==> src/rtl/mips_prog_loader.sv <==
// Framed byte-stream loader for the pipelined MIPS32 core.
// Writes words into unified memory, then releases the core at the frame base.
module mips_prog_loader #(
  parameter int         ADDR_W    = 10,
  parameter logic [7:0] SYNC_BYTE = 8'hA5
) (
  input  logic              clk1,
  input  logic              rst_n,
  input  logic [7:0]        in_data,
  input  logic              in_valid,
  output logic              in_ready,
  output logic              mem_we,
  output logic [ADDR_W-1:0] mem_addr,
  output logic [31:0]       mem_wdata,
  output logic              cpu_hold,
  output logic              cpu_start,
  output logic [ADDR_W-1:0] pc_init,
  output logic              err,
  output logic [15:0]       words_loaded
);

  typedef enum logic [3:0] {
    IDLE,
    BASE_HI,
    BASE_LO,
    CNT_HI,
    CNT_LO,
    DATA,
    START,
    RUN,
    FAIL
  } state_t;

  localparam logic [16:0] MEM_WORDS = 17'(1) << ADDR_W;
  localparam logic [ADDR_W-1:0] ADDR_ONE =
    {{(ADDR_W-1){1'b0}}, 1'b1};

  state_t            state_q, state_n;
  logic [7:0]        base_hi_q, base_hi_n;
  logic [ADDR_W-1:0] base_q, base_n;
  logic [7:0]        cnt_hi_q, cnt_hi_n;
  logic [15:0]       cnt_q, cnt_n;
  logic [ADDR_W-1:0] addr_q, addr_n;
  logic [23:0]       buf_q, buf_n;
  logic [1:0]        idx_q, idx_n;

  logic              in_ready_n;
  logic              mem_we_n;
  logic [ADDR_W-1:0] mem_addr_n;
  logic [31:0]       mem_wdata_n;
  logic              cpu_hold_n;
  logic              cpu_start_n;
  logic [ADDR_W-1:0] pc_init_n;
  logic              err_n;
  logic [15:0]       wl_n;

  logic              acc;
  logic              is_sync;
  logic [15:0]       cnt_w;
  logic [16:0]       span;
  logic [31:0]       word_w;

  assign acc     = in_valid && in_ready;
  assign is_sync = (in_data == SYNC_BYTE);
  assign cnt_w   = {cnt_hi_q, in_data};
  assign span    = 17'(base_q) + 17'(cnt_w);
  assign word_w  = {buf_q, in_data};

  always_comb begin
    state_n     = state_q;
    base_hi_n   = base_hi_q;
    base_n      = base_q;
    cnt_hi_n    = cnt_hi_q;
    cnt_n       = cnt_q;
    addr_n      = addr_q;
    buf_n       = buf_q;
    idx_n       = idx_q;
    mem_we_n    = 1'b0;
    mem_addr_n  = mem_addr;
    mem_wdata_n = mem_wdata;
    err_n       = err;
    wl_n        = words_loaded;

    unique case (state_q)
      IDLE, RUN, FAIL: begin
        if (acc && is_sync) begin
          state_n = BASE_HI;
          err_n   = 1'b0;
          wl_n    = 16'd0;
        end
      end
      BASE_HI: begin
        if (acc) begin
          base_hi_n = in_data;
          state_n   = BASE_LO;
        end
      end
      BASE_LO: begin
        if (acc) begin
          base_n  = ADDR_W'({base_hi_q, in_data});
          state_n = CNT_HI;
        end
      end
      CNT_HI: begin
        if (acc) begin
          cnt_hi_n = in_data;
          state_n  = CNT_LO;
        end
      end
      CNT_LO: begin
        if (acc) begin
          cnt_n = cnt_w;
          // Reject frames that would run past the top of memory.
          if (span > MEM_WORDS) begin
            err_n   = 1'b1;
            state_n = FAIL;
          end else if (cnt_w == 16'd0) begin
            state_n = START;
          end else begin
            addr_n  = base_q;
            idx_n   = 2'd0;
            state_n = DATA;
          end
        end
      end
      DATA: begin
        // Hold off START until the last write strobe has been seen.
        if (mem_we && (words_loaded == cnt_q)) begin
          state_n = START;
        end else if (acc) begin
          if (idx_q == 2'd3) begin
            mem_we_n    = 1'b1;
            mem_addr_n  = addr_q;
            mem_wdata_n = word_w;
            addr_n      = addr_q + ADDR_ONE;
            wl_n        = words_loaded + 16'd1;
            idx_n       = 2'd0;
          end else begin
            buf_n = {buf_q[15:0], in_data};
            idx_n = idx_q + 2'd1;
          end
        end
      end
      START: begin
        state_n = RUN;
      end
      default: begin
        state_n = IDLE;
      end
    endcase

    in_ready_n  = (state_n != START);
    cpu_start_n = (state_n == START);
    cpu_hold_n  = !((state_n == START) || (state_n == RUN));
    pc_init_n   = (state_n == START) ? base_q : pc_init;
  end

  always_ff @(posedge clk1 or negedge rst_n) begin
    if (!rst_n) begin
      state_q   <= IDLE;
      base_hi_q <= '0;
      base_q    <= '0;
      cnt_hi_q  <= '0;
      cnt_q     <= '0;
      addr_q    <= '0;
      buf_q     <= '0;
      idx_q     <= '0;
    end else begin
      state_q   <= state_n;
      base_hi_q <= base_hi_n;
      base_q    <= base_n;
      cnt_hi_q  <= cnt_hi_n;
      cnt_q     <= cnt_n;
      addr_q    <= addr_n;
      buf_q     <= buf_n;
      idx_q     <= idx_n;
    end
  end

  always_ff @(posedge clk1 or negedge rst_n) begin
    if (!rst_n) begin
      in_ready     <= 1'b0;
      mem_we       <= 1'b0;
      mem_addr     <= '0;
      mem_wdata    <= '0;
      cpu_hold     <= 1'b1;
      cpu_start    <= 1'b0;
      pc_init      <= '0;
      err          <= 1'b0;
      words_loaded <= '0;
    end else begin
      in_ready     <= in_ready_n;
      mem_we       <= mem_we_n;
      mem_addr     <= mem_addr_n;
      mem_wdata    <= mem_wdata_n;
      cpu_hold     <= cpu_hold_n;
      cpu_start    <= cpu_start_n;
      pc_init      <= pc_init_n;
      err          <= err_n;
      words_loaded <= wl_n;
    end
  end

endmodule

==> config.mk <==
export PLATFORM = ihp-sg13g2
export DESIGN_NAME = mips_prog_loader
export DESIGN_NICKNAME = d
export VERILOG_FILES = /design/src/rtl/mips_prog_loader.sv
export SDC_FILE = /design/constraint.sdc
export NUM_CORES = 1
export LEC_CHECK = 0
export BUFFER_PORTS_ARGS = -buffer_cell sg13g2_buf_2
export CAP_MARGIN = 30
export CELL_PAD_IN_SITES_DETAIL_PLACEMENT = 0
export CELL_PAD_IN_SITES_GLOBAL_PLACEMENT = 1
export CORE_AREA = 20 20 221 174
export DETAILED_ROUTE_END_ITERATION = 8
export DIE_AREA = 0 0 241 194
export PLACE_DENSITY_LB_ADDON = 0.2
export SETUP_SLACK_MARGIN = 0.15
export SYNTH_ARGS = -nofsm -noshare
export SYNTH_HDL_FRONTEND = slang
export SYNTH_SLANG_ARGS = --single-unit
export TNS_END_PERCENT = 50
==> constraint.sdc <==
create_clock -name clk1 -period 2.2 [get_ports clk1]
set_clock_uncertainty 0.2 [all_clocks]
set_input_delay 0.22 -clock clk1 [delete_from_list [all_inputs] [get_ports clk1]]
set_output_delay 0.22 -clock clk1 [all_outputs]
set_load 0.05 [all_outputs]
## Word-level counts from Yosys, hierarchy flattened

Index checks and enable logic that the tools add are counted.

| storage, ports and cells | value |
|---|---|
| register bits after elaboration | 149 |
| input port bits | 11 |
| word-level logic and storage cells | 103 |

| operators by class | value |
|---|---|
| add/subtract/negate cells | 4 |
| magnitude comparators | 1 |
| equality and inequality tests | 22 |
| multiplexer cells | 36 |
| bitwise operators | 2 |
| reductions and logical operators | 21 |

Operator list:

| operator | count |
|---|---|
| 16-bit two-way mux | 4 |
| 10-bit two-way mux | 6 |
| 16-bit one-hot mux with 2 select lines | 1 |
| 4-bit two-way mux | 7 |
| 4-bit one-hot mux with 7 select lines | 1 |
| 4-bit by 3-bit equality test with 1-bit output (second input constant) | 6 |
| 10-bit one-hot mux with 2 select lines | 1 |
| 10-bit by 16-bit adder with 17-bit output | 1 |
| 17-bit by 11-bit greater-than comparator with 1-bit output (second input constant) | 1 |
| 16-bit by 1-bit adder with 16-bit output (second input constant) | 1 |
| 16-bit equality test | 1 |
| 16-bit logical NOT | 1 |
| 2-bit != test (second input constant) | 8 |
| 2-bit two-way mux | 7 |
| 4-bit AND reduction | 3 |
| 10-bit by 1-bit adder with 10-bit output (second input constant) | 1 |
| 4-bit by 2-bit equality test with 1-bit output (second input constant) | 2 |
| 8-bit equality test (second input constant) | 1 |
| 2-bit AND reduction | 4 |
| 1-bit two-way mux | 7 |
| 7-bit AND reduction | 1 |
| 6-bit AND reduction | 1 |
| 2-bit nonzero test | 3 |
| 5-bit AND reduction | 1 |
| other kinds (13) | 16 |

## Longest topological paths before layout

Gate-level depths: netlist (run 1).

| logic depth | value |
|---|---|
| word-level depth | 8 |
| gate-level depth with buffers | 14 |
| depth with buffers taken out | 10 |

## Worst setup path before layout (run 1)

Ideal clock, no wire load.

| timing | value |
|---|---|
| path kind | flip-flop to flip-flop |
| start point | register words_loaded[4] |
| end point | register mem_addr[0] |
| setup time | 0.123 ns |
| arrival | 1.819 ns |
| slack | 0.058 ns |
| cell stages (with the launch flop) | 12 |
| clock period less this slack | 2.142 ns |
| cells stage by stage | dfrbpq_1 > xnor2_1 > and4_1 > nand4_1 > nor4_1 > nand2_1 > nand4_1 > nor2_1 > nand2_1 > buf_1 > buf_1 > mux2_1 |

| on the way | value |
|---|---|
| cells in the longest elaborated chain, start to end | 4 |

Ends and longest elaborated chain:

| what | line | source |
|---|---|---|
| from (decl) | 19 | `output logic [15:0] words_loaded` |
| from (signal assigned) | 200 | `words_loaded <= wl_n;` |
| 16-bit equality test | 128 | `if (mem_we && (words_loaded == cnt_q)) begin` |
| 1-bit logical AND | 128 |  |
| 1-bit inverter (no line) | n/a |  |
| 4-bit AND reduction (no line) | n/a |  |
| to (signal assigned) | 194 | `mem_addr <= mem_addr_n;` |
| to (decl) | 13 | `output logic [ADDR_W-1:0] mem_addr,` |

Every way passes these cells.
A chain may end at the register's enable or synchronous reset.

## Worst setup path after layout (run 1)

| timing | value |
|---|---|
| start point | register base_q[2] |
| end point | register addr_q[6] |

| on the way | value |
|---|---|
| cells in the longest elaborated chain, start to end | 4 |

Ends and longest elaborated chain:

| what | line | source |
|---|---|---|
| from (decl) | 40 | `logic [ADDR_W-1:0] base_q, base_n;` |
| from (signal assigned) | 171 | `base_q <= base_n;` |
| 10-bit by 16-bit adder with 17-bit output | 66 | `assign span = 17'(base_q) + 17'(cnt_w);` |
| 17-bit by 11-bit greater-than comparator with 1-bit output | 114 | `if (span > MEM_WORDS) begin` |
| 2-bit != test (no line) | n/a |  |
| 7-bit AND reduction (no line) | n/a |  |
| to (signal assigned) | 174 | `addr_q <= addr_n;` |
| to (decl) | 43 | `logic [ADDR_W-1:0] addr_q, addr_n;` |

Every way passes these cells.

==> results of run 1 <==
[critical path: stages (launching register included)]
cell,delay [ns]
dfrbpq_2,0.21
nor2_2,0.05
buf_1,0.10
nor2_2,0.09
nor2_2,0.05
a221oi_1,0.12
buf_2,0.12
mux2_2,0.18
nor3_2,0.13
o21ai_1,0.10
buf_2,0.09
a221oi_1,0.15
buf_4,0.18
buf_1,0.10
o21ai_1,0.07
o21ai_1,0.04
[state kept, by name (all words and copies together), names as in the netlist, 8 cells and up]
register and cells:
buf_q 24, cnt_hi_q 8, cnt_q 16, mem_wdata 32, pc_init 10, addr_q 10, words_loaded 16, base_q 10
mem_addr 10
[cells in the mapped netlist]
library cell and instances:
nand2b_1 5, nor2b_2 1, a221oi_1 4, buf_1 33, inv_1 17, or3_1 4, inv_2 1, nor2_1 64
nor4_1 11, a22oi_1 7, and3_1 3, xor2_1 13, mux2_1 106, nor2b_1 2, dfrbpq_1 149, buf_2 11
or2_1 6, a21oi_1 19, a21o_1 5, nor3_2 2, a21o_2 1, buf_8 3, xnor2_1 26, nor3_1 22
buf_16 1, o21ai_1 50, nor2_2 2, nand2_1 39, nand3_1 21, and4_1 8, mux2_2 2, nand2_2 1
buf_4 1, and2_1 14, nand4_1 10, nand3b_1 1
[area by class of cell]
cell class / instances / area [µm²] / area share
clock buffer: 51 / 1519 / 0.09138
multi-input combinational: 449 / 5358 / 0.3224
clock inverter: 11 / 59.88 / 0.003603
timing repair buffer: 229 / 2268 / 0.1365
inverter: 18 / 101.6 / 0.006114
sequential: 149 / 7314 / 0.4401
[worst paths after layout]
kind	start	end	slack, ns	cells after the start
worst max-delay path	base_q[2]	addr_q[6]	0.08	15
min in group clk1	in_data[2]	buf_q[2]	0.05	3
worst min-delay path	rst_n	addr_q[7]	0.04	2
worst min register to register	mem_addr[1]	mem_addr[1]	0.09	2
worst max register to register	base_q[2]	addr_q[6]	0.08	15
max in group asynchronous	rst_n	buf_q[11]	1.24	4
[layout by cell type, fill, tap and decap left out, types with 4 or more instances in the layout]
cell type and n:
a21o_1 5, a21oi_1 18, a221oi_1 4, a22oi_1 7, and2_1 14, and4_1 8
buf_1 103, buf_16 20, buf_2 101, buf_4 6, buf_8 43, dfrbpq_1 141
dfrbpq_2 8, dlygate4sd3_1 7, inv_1 27, mux2_1 106, nand2_1 37, nand2b_1 5
nand3_1 21, nand4_1 10, nor2_1 59, nor2_2 7, nor3_1 20, nor3_2 4
nor4_1 8, o21ai_1 50, or2_1 5, or3_1 4, xnor2_1 26, xor2_1 13
[power breakdown]
| group | total, mW | internal, mW | switching [mW] |
|---|---|---|---|
| registers | 5.14 | 4.74 | 0.404 |
| logic | 2.37 | 1.09 | 1.29 |
| clock network | 3.13 | 2.18 | 0.948 |
[layer usage]
metal	vias up	wire, µm	part of all wire	GRT usage
Metal1	2922	-	-	-
Metal2	2523	13530	0.51	0.1789
Metal3	107	12500	0.47	0.1294
Metal4	0	385	0.015	0
Metal5	-	0	0	0
[cell families (layout without fill, tap and decap cells)]
| family | after synthesis | in the layout |
|---|---|---|
| simple gates | 216 | 216 |
| flops | 149 | 149 |
| buf+inv | 67 | 309 |
| xor+xnor | 39 | 39 |
| mux | 108 | 108 |
| compound gates | 86 | 86 |
[timing repair]
action                                  CTS  global route
pin swaps                                18            24
endpoints found under the setup margin   50            88
gates resized for setup                   9            26
hold buffers                              7             0
hold endpoints to repair                 14             0
setup buffers                             7             8
==> qor.yml, run 1 <==
worst_setup_path:
  worstPathMaxFanout: 7
  cp-end-kind: "flip-flop"
  cp.required_ns: 2.24
  cp-start-kind: "flip-flop"
  path_class: "reg2reg"
  crit_arrival_ns: 2.16
timing:
  worst_pin_slew_ns: 0.3584
  hold_viol_final: 0
  period_share: 0.9636
  clock.fmax_mhz: 471.7
  report.final.setup_viol: 0
  rsz0062_at_grt: "true"
  min_period_ns: 2.120
  hold_slack_ns: 0.04218
  worst_slack_ns: 0.08003
  drv_slew: 0
  fanout_violations: 1
  slew_headroom: 0.8571
  tns_ns: 0
synth:
  synth_comb_area_leader: "multiplexers"
  synth.avg_cell_area_um2: 19.76
  synth-seq-cells: 149
  synth_xor_xnor_area_share: 0.04307
  synthSimpleGateAreaFrac: 0.1451
  synth_compound_area_frac: 0.06376
  yosys_warnings: 1
  yosysTopAreaCell: "dfrbpq_1"
  synth_top_area_frac: 0.5554
  synth.top_cells.by_area: "dfrbpq_1, mux2_1, nor2_1"
  syn-num-nets: 676
  ys_types: 36
  syn_area_um2: 13140
  synth_seq_area_share: 0.5554
  synthCells: 665
  synthMuxAreaShare: 0.1494
power:
  finalPower_mw: 10.64
  peakVddDrop_mv: 9.304
  power.leakage_nw: 981.2
  power.density_nw_per_um2: 640.2
cts:
  clock-sinks: 149
  cts_max_level: 5
  clk_pin_slew_worst_paths_ns: 0.03
  clock_latency_ns: 0.37
  clockRootBuffer: "buf_8"
  cts_made_buffers: 49
  tritoncts: "done"
  clockBufferDepth: 3
layout:
  final_util: 0.5478
  fill_cells: 1622
  final_nets: 907
  drive_gt1_frac: 0.2249
  layout.cells.non_filler: 907
  area_delta_synth_final_pct: 26.45
  num_antenna_cells: 0
  final_area_um2: 16620
drt:
  route.detailed.drc: 0
  wirelength_um: 26420
  ant_nets: 0
  post_drt_via_cell_ratio: 6.121
  first_iter_violations: 290
  num_vias: 5552
  first_pass_iters: 4
  wl_per_cell_um: 29.13
global_routing:
  antenna_found_initial: 0
  grt_pass1_wl_um: 40630
  first_global_vias: 5834
  grt_remaining_overflow: 0
  grt_max_degree: 17
  track_usage: 0.07563
placement:
  io_buffers: 83
  place_congestion: 0.5013
  dp_hpwl_um: 19990
  place_area_um2: 14640
  place_ws_ns: -0.09809
  place_inst: 823
min_path:
  hp-class: "in2async"
floorplan:
  die_y_um: 194
  start_util: 0.4333
  num_io_pins: 84
  rows: 40
  die_x_um: 241
  die-area_um2: 46750
  taps: 0
  core_area_um2: 30340
status:
  status: "finished with violations"
  violations: "max-fanout violations"
run:
  maxCapViolCount: 0
No activity file was read; power rests on OpenSTA's default activity.
==> run 2: changes to the inputs <==
--- a/config.mk
+++ b/config.mk
@@ -5,13 +5,14 @@
 export SDC_FILE = /design/constraint.sdc
 export NUM_CORES = 1
 export LEC_CHECK = 0
+export ABC_AREA = 1
 export BUFFER_PORTS_ARGS = -buffer_cell sg13g2_buf_2
 export CAP_MARGIN = 30
 export CELL_PAD_IN_SITES_DETAIL_PLACEMENT = 0
 export CELL_PAD_IN_SITES_GLOBAL_PLACEMENT = 1
-export CORE_AREA = 20 20 221 174
+export CORE_AREA = 20 20 225 177
 export DETAILED_ROUTE_END_ITERATION = 8
-export DIE_AREA = 0 0 241 194
+export DIE_AREA = 0 0 245 197
 export PLACE_DENSITY_LB_ADDON = 0.2
 export SETUP_SLACK_MARGIN = 0.15
 export SYNTH_ARGS = -nofsm -noshare
==> qor.yml, run 2 <==
status:
  status: "finished with violations"
  violations: "max-fanout violations"
synth:
  yosys_warnings: 1
  synth-seq-cells: 149
  ys_types: 35
  syn_area_um2: 13030
  synth_top_area_frac: 0.5600
  synthCells: 806
  syn-num-nets: 817
  synth.top_cells.by_area: "dfrbpq_1, nand2_1, nor2_1"
  synth_seq_area_share: 0.5600
  yosysMostFrequentCell: "dfrbpq_1"
  synth_common_cells: "dfrbpq_1, nand2_1, inv_1"
  synth.avg_cell_area_um2: 16.17
  yosysTopAreaCell: "dfrbpq_1"
  yosys_most_used_dff: "dfrbpq_1"
worst_setup_path:
  cp-end-kind: "flip-flop"
  cp-start-kind: "flip-flop"
  worstPathMaxFanout: 4
  path_class: "reg2reg"
  cp.required_ns: 2.25
  crit_arrival_ns: 2.16
layout:
  drive_gt1_frac: 0.2702
  top_register: "mem_wdata"
  num_antenna_cells: 0
  final_cell_mix: "dfrbpq_1, nand2_1, buf_1"
  layout_commonest_cell: "dfrbpq_1"
  final_nets: 1068
  reg.largest.list: "mem_wdata (32), buf_q (24)"
  area_delta_synth_final_pct: 27.64
  fill_cells: 1712
  largest_reg_flops: 32
  layout.cells.non_filler: 1066
cts:
  clk_pin_slew_worst_paths_ns: 0.03
  clockBufferDepth: 3
  clock-sinks: 149
  clock_latency_ns: 0.37
  tritoncts: "done"
  cts_max_level: 5
  cts_made_buffers: 49
  clockRootBuffer: "buf_8"
power:
  power.density_nw_per_um2: 752.6
  power.leakage_nw: 1011
  finalPower_mw: 12.52
  peakVddDrop_mv: 10.78
global_routing:
  first_global_vias: 6218
  grt_pass1_wl_um: 42750
  track_usage: 0.07634
  grt_max_degree: 17
  antenna_found_initial: 0
  grt_remaining_overflow: 0
floorplan:
  start_util: 0.4216
  core_area_um2: 30920
  rows: 40
  die_y_um: 197
  die-area_um2: 48270
  die_x_um: 245
  num_io_pins: 84
  taps: 0
drt:
  ant_nets: 0
  first_iter_violations: 334
  dr_wl_metal3_um: 12340
  wl_per_cell_um: 26.22
  num_vias: 6221
  route.detailed.drc: 0
  wirelength_um: 27960
  wl_metal2_um: 14650
  dr_wl_metal4_um: 965
  post_drt_via_cell_ratio: 5.836
  first_pass_iters: 4
timing:
  clock.fmax_mhz: 474.2
  period_share: 0.9586
  report.final.setup_viol: 0
  min_period_ns: 2.109
  hold_viol_final: 0
  drv_slew: 0
  tns_ns: 0
  worst_slack_ns: 0.09105
  slew_headroom: 0.8521
  worst_pin_slew_ns: 0.3709
  rsz0062_at_grt: "true"
  fanout_violations: 1
placement:
  dp_hpwl_um: 21180
  io_buffers: 83
  place_ws_ns: -0.03503
  place_inst: 972
  place_congestion: 0.5129
run:
  maxCapViolCount: 0
min_path:
  hp-class: "in2reg"
## run 2: changes by cell type in the layout (fill, tap and decap cells not counted), sizes merged, moves of 7 or more
cell and change:
xor2 -8, a21oi +47, nor3 -7, mux2 -95, xnor2 -10, nor2 +29, and2 -13, nand2 +147
o21ai +15, inv +74, and4 -7
## run 2: layout make-up
cell class	instances	area, µm²	area share
repair buffers	231	2163	0.1300
inverters	92	531.6	0.03195
clock buffers	49	1504	0.09040
multi-input cells	534	5066	0.3045
clock inverters	11	59.88	0.003599
flip-flops and latches	149	7314	0.4396
## run 2: power by group
group          internal, mW  switching, mW
logic                  1.38           2.39
registers              5.14          0.493
clock network          2.17          0.949
total                  8.69           3.83
## run 2: per-layer routing
layer,vias up,part of all wire,track usage
Metal5,-,0,0
Metal4,0,0.035,0.0005463
Metal3,145,0.44,0.1255
Metal2,2832,0.52,0.1861
Metal1,3244,-,-
## run 2: cells by family after synthesis
family / Yosys count / synth area share
AND/OR/NAND/NOR: 360 / 0.2350
multiplexers: 13 / 0.01810
flip-flops: 149 / 0.5600
buffers and inverters: 123 / 0.06180
XOR/XNOR: 21 / 0.02339
AO/OA/AOI/OAI: 140 / 0.1017
## run 2: metrics by stage
stage | hold WS [ns] | area (µm²) | util
2_1_floorplan | 0.06760 | 13030 | -
3_3_place_gp | 0.07893 | 14490 | 0.4687
3_5_place_dp | 0.08227 | 14510 | 0.4692
4_1_cts | 0.01788 | 16260 | 0.5260
5_1_grt | 0.03306 | 16640 | 0.5381
6_report | 0.03808 | 16640 | 0.5381
## run 2: path summary, 6_finish.rpt
path                             from            end  slack (ns)  cells past startpoint
max                         base_q[0]     pc_init[9]        0.09                     23
min                        in_data[2]    cnt_hi_q[2]        0.04                      4
max reg2reg                 base_q[0]     pc_init[9]        0.09                     23
min reg2reg                 buf_q[18]      buf_q[18]        0.08                      2
max in group asynchronous       rst_n  mem_wdata[19]        0.83                      5
min in group asynchronous       rst_n      addr_q[5]        0.28                      2
## run 2: what timing repair did
item	4_1_cts	5_1_grt
resized for setup	12	47
setup buffers	9	20
endpoints found under the hold margin	9	0
pin swaps	18	27
endpoints found under the setup margin	30	91
hold buffers	5	0
## run 2: critical path, cell delays in order (launching register included)
cell,delay (ns)
dfrbpq_2,0.20
nand2_2,0.05
o21ai_1,0.14
nand2_2,0.07
nand2_2,0.05
nand2_2,0.05
nand2_2,0.05
nand3_1,0.10
nand2b_2,0.07
nand2b_2,0.05
nand2b_1,0.05
nand2_2,0.06
o21ai_1,0.14
nand2_1,0.09
nand2_2,0.04
nand2_2,0.07
nand3_1,0.05
buf_4,0.10
nor2_2,0.03
nor2b_1,0.08
nand2_2,0.07
buf_2,0.11
nand2_2,0.04
nand2_2,0.04
==> run 3: changes to the inputs <==
--- a/config.mk
+++ b/config.mk
@@ -6,13 +6,13 @@
 export NUM_CORES = 1
 export LEC_CHECK = 0
 export ABC_AREA = 1
-export BUFFER_PORTS_ARGS = -buffer_cell sg13g2_buf_2
 export CAP_MARGIN = 30
 export CELL_PAD_IN_SITES_DETAIL_PLACEMENT = 0
 export CELL_PAD_IN_SITES_GLOBAL_PLACEMENT = 1
-export CORE_AREA = 20 20 225 177
+export CORE_AREA = 20 20 218 172
 export DETAILED_ROUTE_END_ITERATION = 8
-export DIE_AREA = 0 0 245 197
+export DIE_AREA = 0 0 238 192
+export DONT_BUFFER_PORTS = 1
 export PLACE_DENSITY_LB_ADDON = 0.2
 export SETUP_SLACK_MARGIN = 0.15
 export SYNTH_ARGS = -nofsm -noshare
==> qor.yml, run 3 (synthesized netlist as in run 2, its figures left out) <==
status:
  status: "finished with violations"
  violations: "negative hold slack, max-fanout violations, negative setup slack"
timing:
  tns_ns: -0.03368
  period_share: 1.003
  rsz0062_at_grt: "true"
  slew_headroom: 0.6987
  drv_slew: 0
  hold_viol_final: 102
  hold_slack_ns: -0.2136
  min_period_ns: 2.207
  report.final.setup_viol: 8
  clock.fmax_mhz: 453.0
  worst_slack_ns: -0.007358
  fanout_violations: 3
  worst_pin_slew_ns: 0.7555
global_routing:
  metal4_usage: 0.004382
  first_global_vias: 5989
  grt_max_degree: 150
  grt_remaining_overflow: 0
  grtUsagemetal2: 0.1838
  antenna_found_initial: 0
  track_usage: 0.07775
  grt_pass1_wl_um: 41070
  grt_util_metal3: 0.1297
  grt.busiest_layer: "Metal2"
drt:
  route.detailed.drc: 0
  ant_nets: 0
  first_iter_violations: 225
  wl_per_cell_um: 27.70
  dr_wl_metal3_um: 12200
  post_drt_via_cell_ratio: 6.055
  num_vias: 5885
  dr_wl_metal4_um: 978
  wirelength_um: 26930
  wl_metal2_um: 13700
  first_pass_iters: 5
floorplan:
  taps: 0
  start_util: 0.4471
  rows: 39
  die_y_um: 192
  num_io_pins: 84
  die_x_um: 238
  core_area_um2: 29150
  die-area_um2: 45700
layout:
  final_cell_mix: "dfrbpq_1, nand2_1, buf_1"
  top_register: "mem_wdata"
  reg.largest.list: "mem_wdata (32), buf_q (24)"
  final_nets: 974
  drive_gt1_frac: 0.1996
  largest_reg_flops: 32
  num_antenna_cells: 0
  final_area_um2: 15820
  layout_commonest_cell: "dfrbpq_1"
  area_delta_synth_final_pct: 21.39
power:
  peakVddDrop_mv: 7.543
  power.leakage_nw: 941.7
  power.density_nw_per_um2: 767.7
cts:
  clockBufferDepth: 3
  clock_latency_ns: 0.37
  clk_pin_slew_worst_paths_ns: 0.03
  clockRootBuffer: "buf_8"
  tritoncts: "done"
  cts_max_level: 5
  cts_made_buffers: 49
  clock-sinks: 149
placement:
  io_buffers: 0
  dp_hpwl_um: 19180
  place_area_um2: 13520
  place_congestion: 0.5332
worst_setup_path:
  path_class: "reg2reg"
  crit_arrival_ns: 2.26
  cp-start-kind: "flip-flop"
  worstPathMaxFanout: 8
  cp.required_ns: 2.25
  cp-end-kind: "flip-flop"
min_path:
  hp-class: "in2async"
run:
  maxCapViolCount: 0
==> run 3: routing by layer <==
layer / up-vias / share of wire
Metal5: - / 0.0018
Metal4: 4 / 0.036
Metal3: 141 / 0.45
Metal2: 2667 / 0.51
Metal1: 3073 / -
==> run 3: repair_timing <==
item / 4_1_cts / 5_1_grt
gates resized for setup: 8 / 49
setup buffers: 10 / 29
setup endpoints to repair: 38 / 103
endpoints found under the hold margin: 175 / 48
pin swaps: 11 / 17
hold buffers: 8 / 4
==> run 3: layout make-up <==
cell class,count,area (µm²)
clock buffers,49,1504
clock inverters,11,59.88
fillers,1582,13330
inverters,92,528.0
multi-input cells,534,5064
flip-flops and latches,149,7310
repair buffers,137,1357
==> run 3: critical path, cell delays in order, from the launching register on <==
cell,delay [ns]
dfrbpq_2,0.19
nand2_2,0.05
buf_1,0.07
buf_1,0.07
buf_1,0.07
buf_1,0.06
buf_1,0.06
buf_1,0.06
o21ai_1,0.09
nand4_1,0.19
nor3_2,0.14
nand2_2,0.06
nor2_2,0.06
nand2_2,0.06
nand2_2,0.04
nand3_1,0.13
buf_1,0.11
a21oi_2,0.07
nand2_2,0.10
buf_8,0.12
nand2_2,0.04
nand2_2,0.04
==> run 3: path summary, 6_finish.rpt <==
| path | startpoint | to | slack [ns] | depth (start not counted) |
|---|---|---|---|---|
| min in group clk1 | in_data[3] | cnt_q[3] | 0.01 | 3 |
| max in group asynchronous | rst_n | addr_q[7] | 0.88 | 2 |
| hold reg to reg | buf_q[7] | buf_q[7] | 0.09 | 2 |
| setup / recovery | base_q[0] | pc_init[6] | -0.007 | 21 |
| hold / removal | rst_n | mem_wdata[3] | -0.21 | 0 |
| setup reg to reg | base_q[0] | pc_init[6] | -0.007 | 21 |
==> run 3: stage by stage <==
| step | hold slack (ns) | utilization | instances | power, mW | worst slack (ns) |
|---|---|---|---|---|---|
| after CTS | -0.1630 | 0.5263 | 939 | 12.02 | 0.04577 |
| final | -0.2136 | 0.5428 | 972 | 12.15 | -0.007358 |
| after global routing | -0.1494 | 0.5428 | 972 | 12.76 | -0.2008 |
| after global placement | 0.07866 | 0.4638 | 861 | 8.671 | -0.1030 |
| after floorplan | 0.06760 | - | 806 | 7.963 | 0.1940 |
| after detailed placement | 0.08107 | 0.4638 | 861 | 8.746 | -0.1456 |
==> run 3: power breakdown <==
group,switching [mW],internal [mW]
registers,1.17,5.15
clock network,0.939,2.17
logic,1.59,1.14
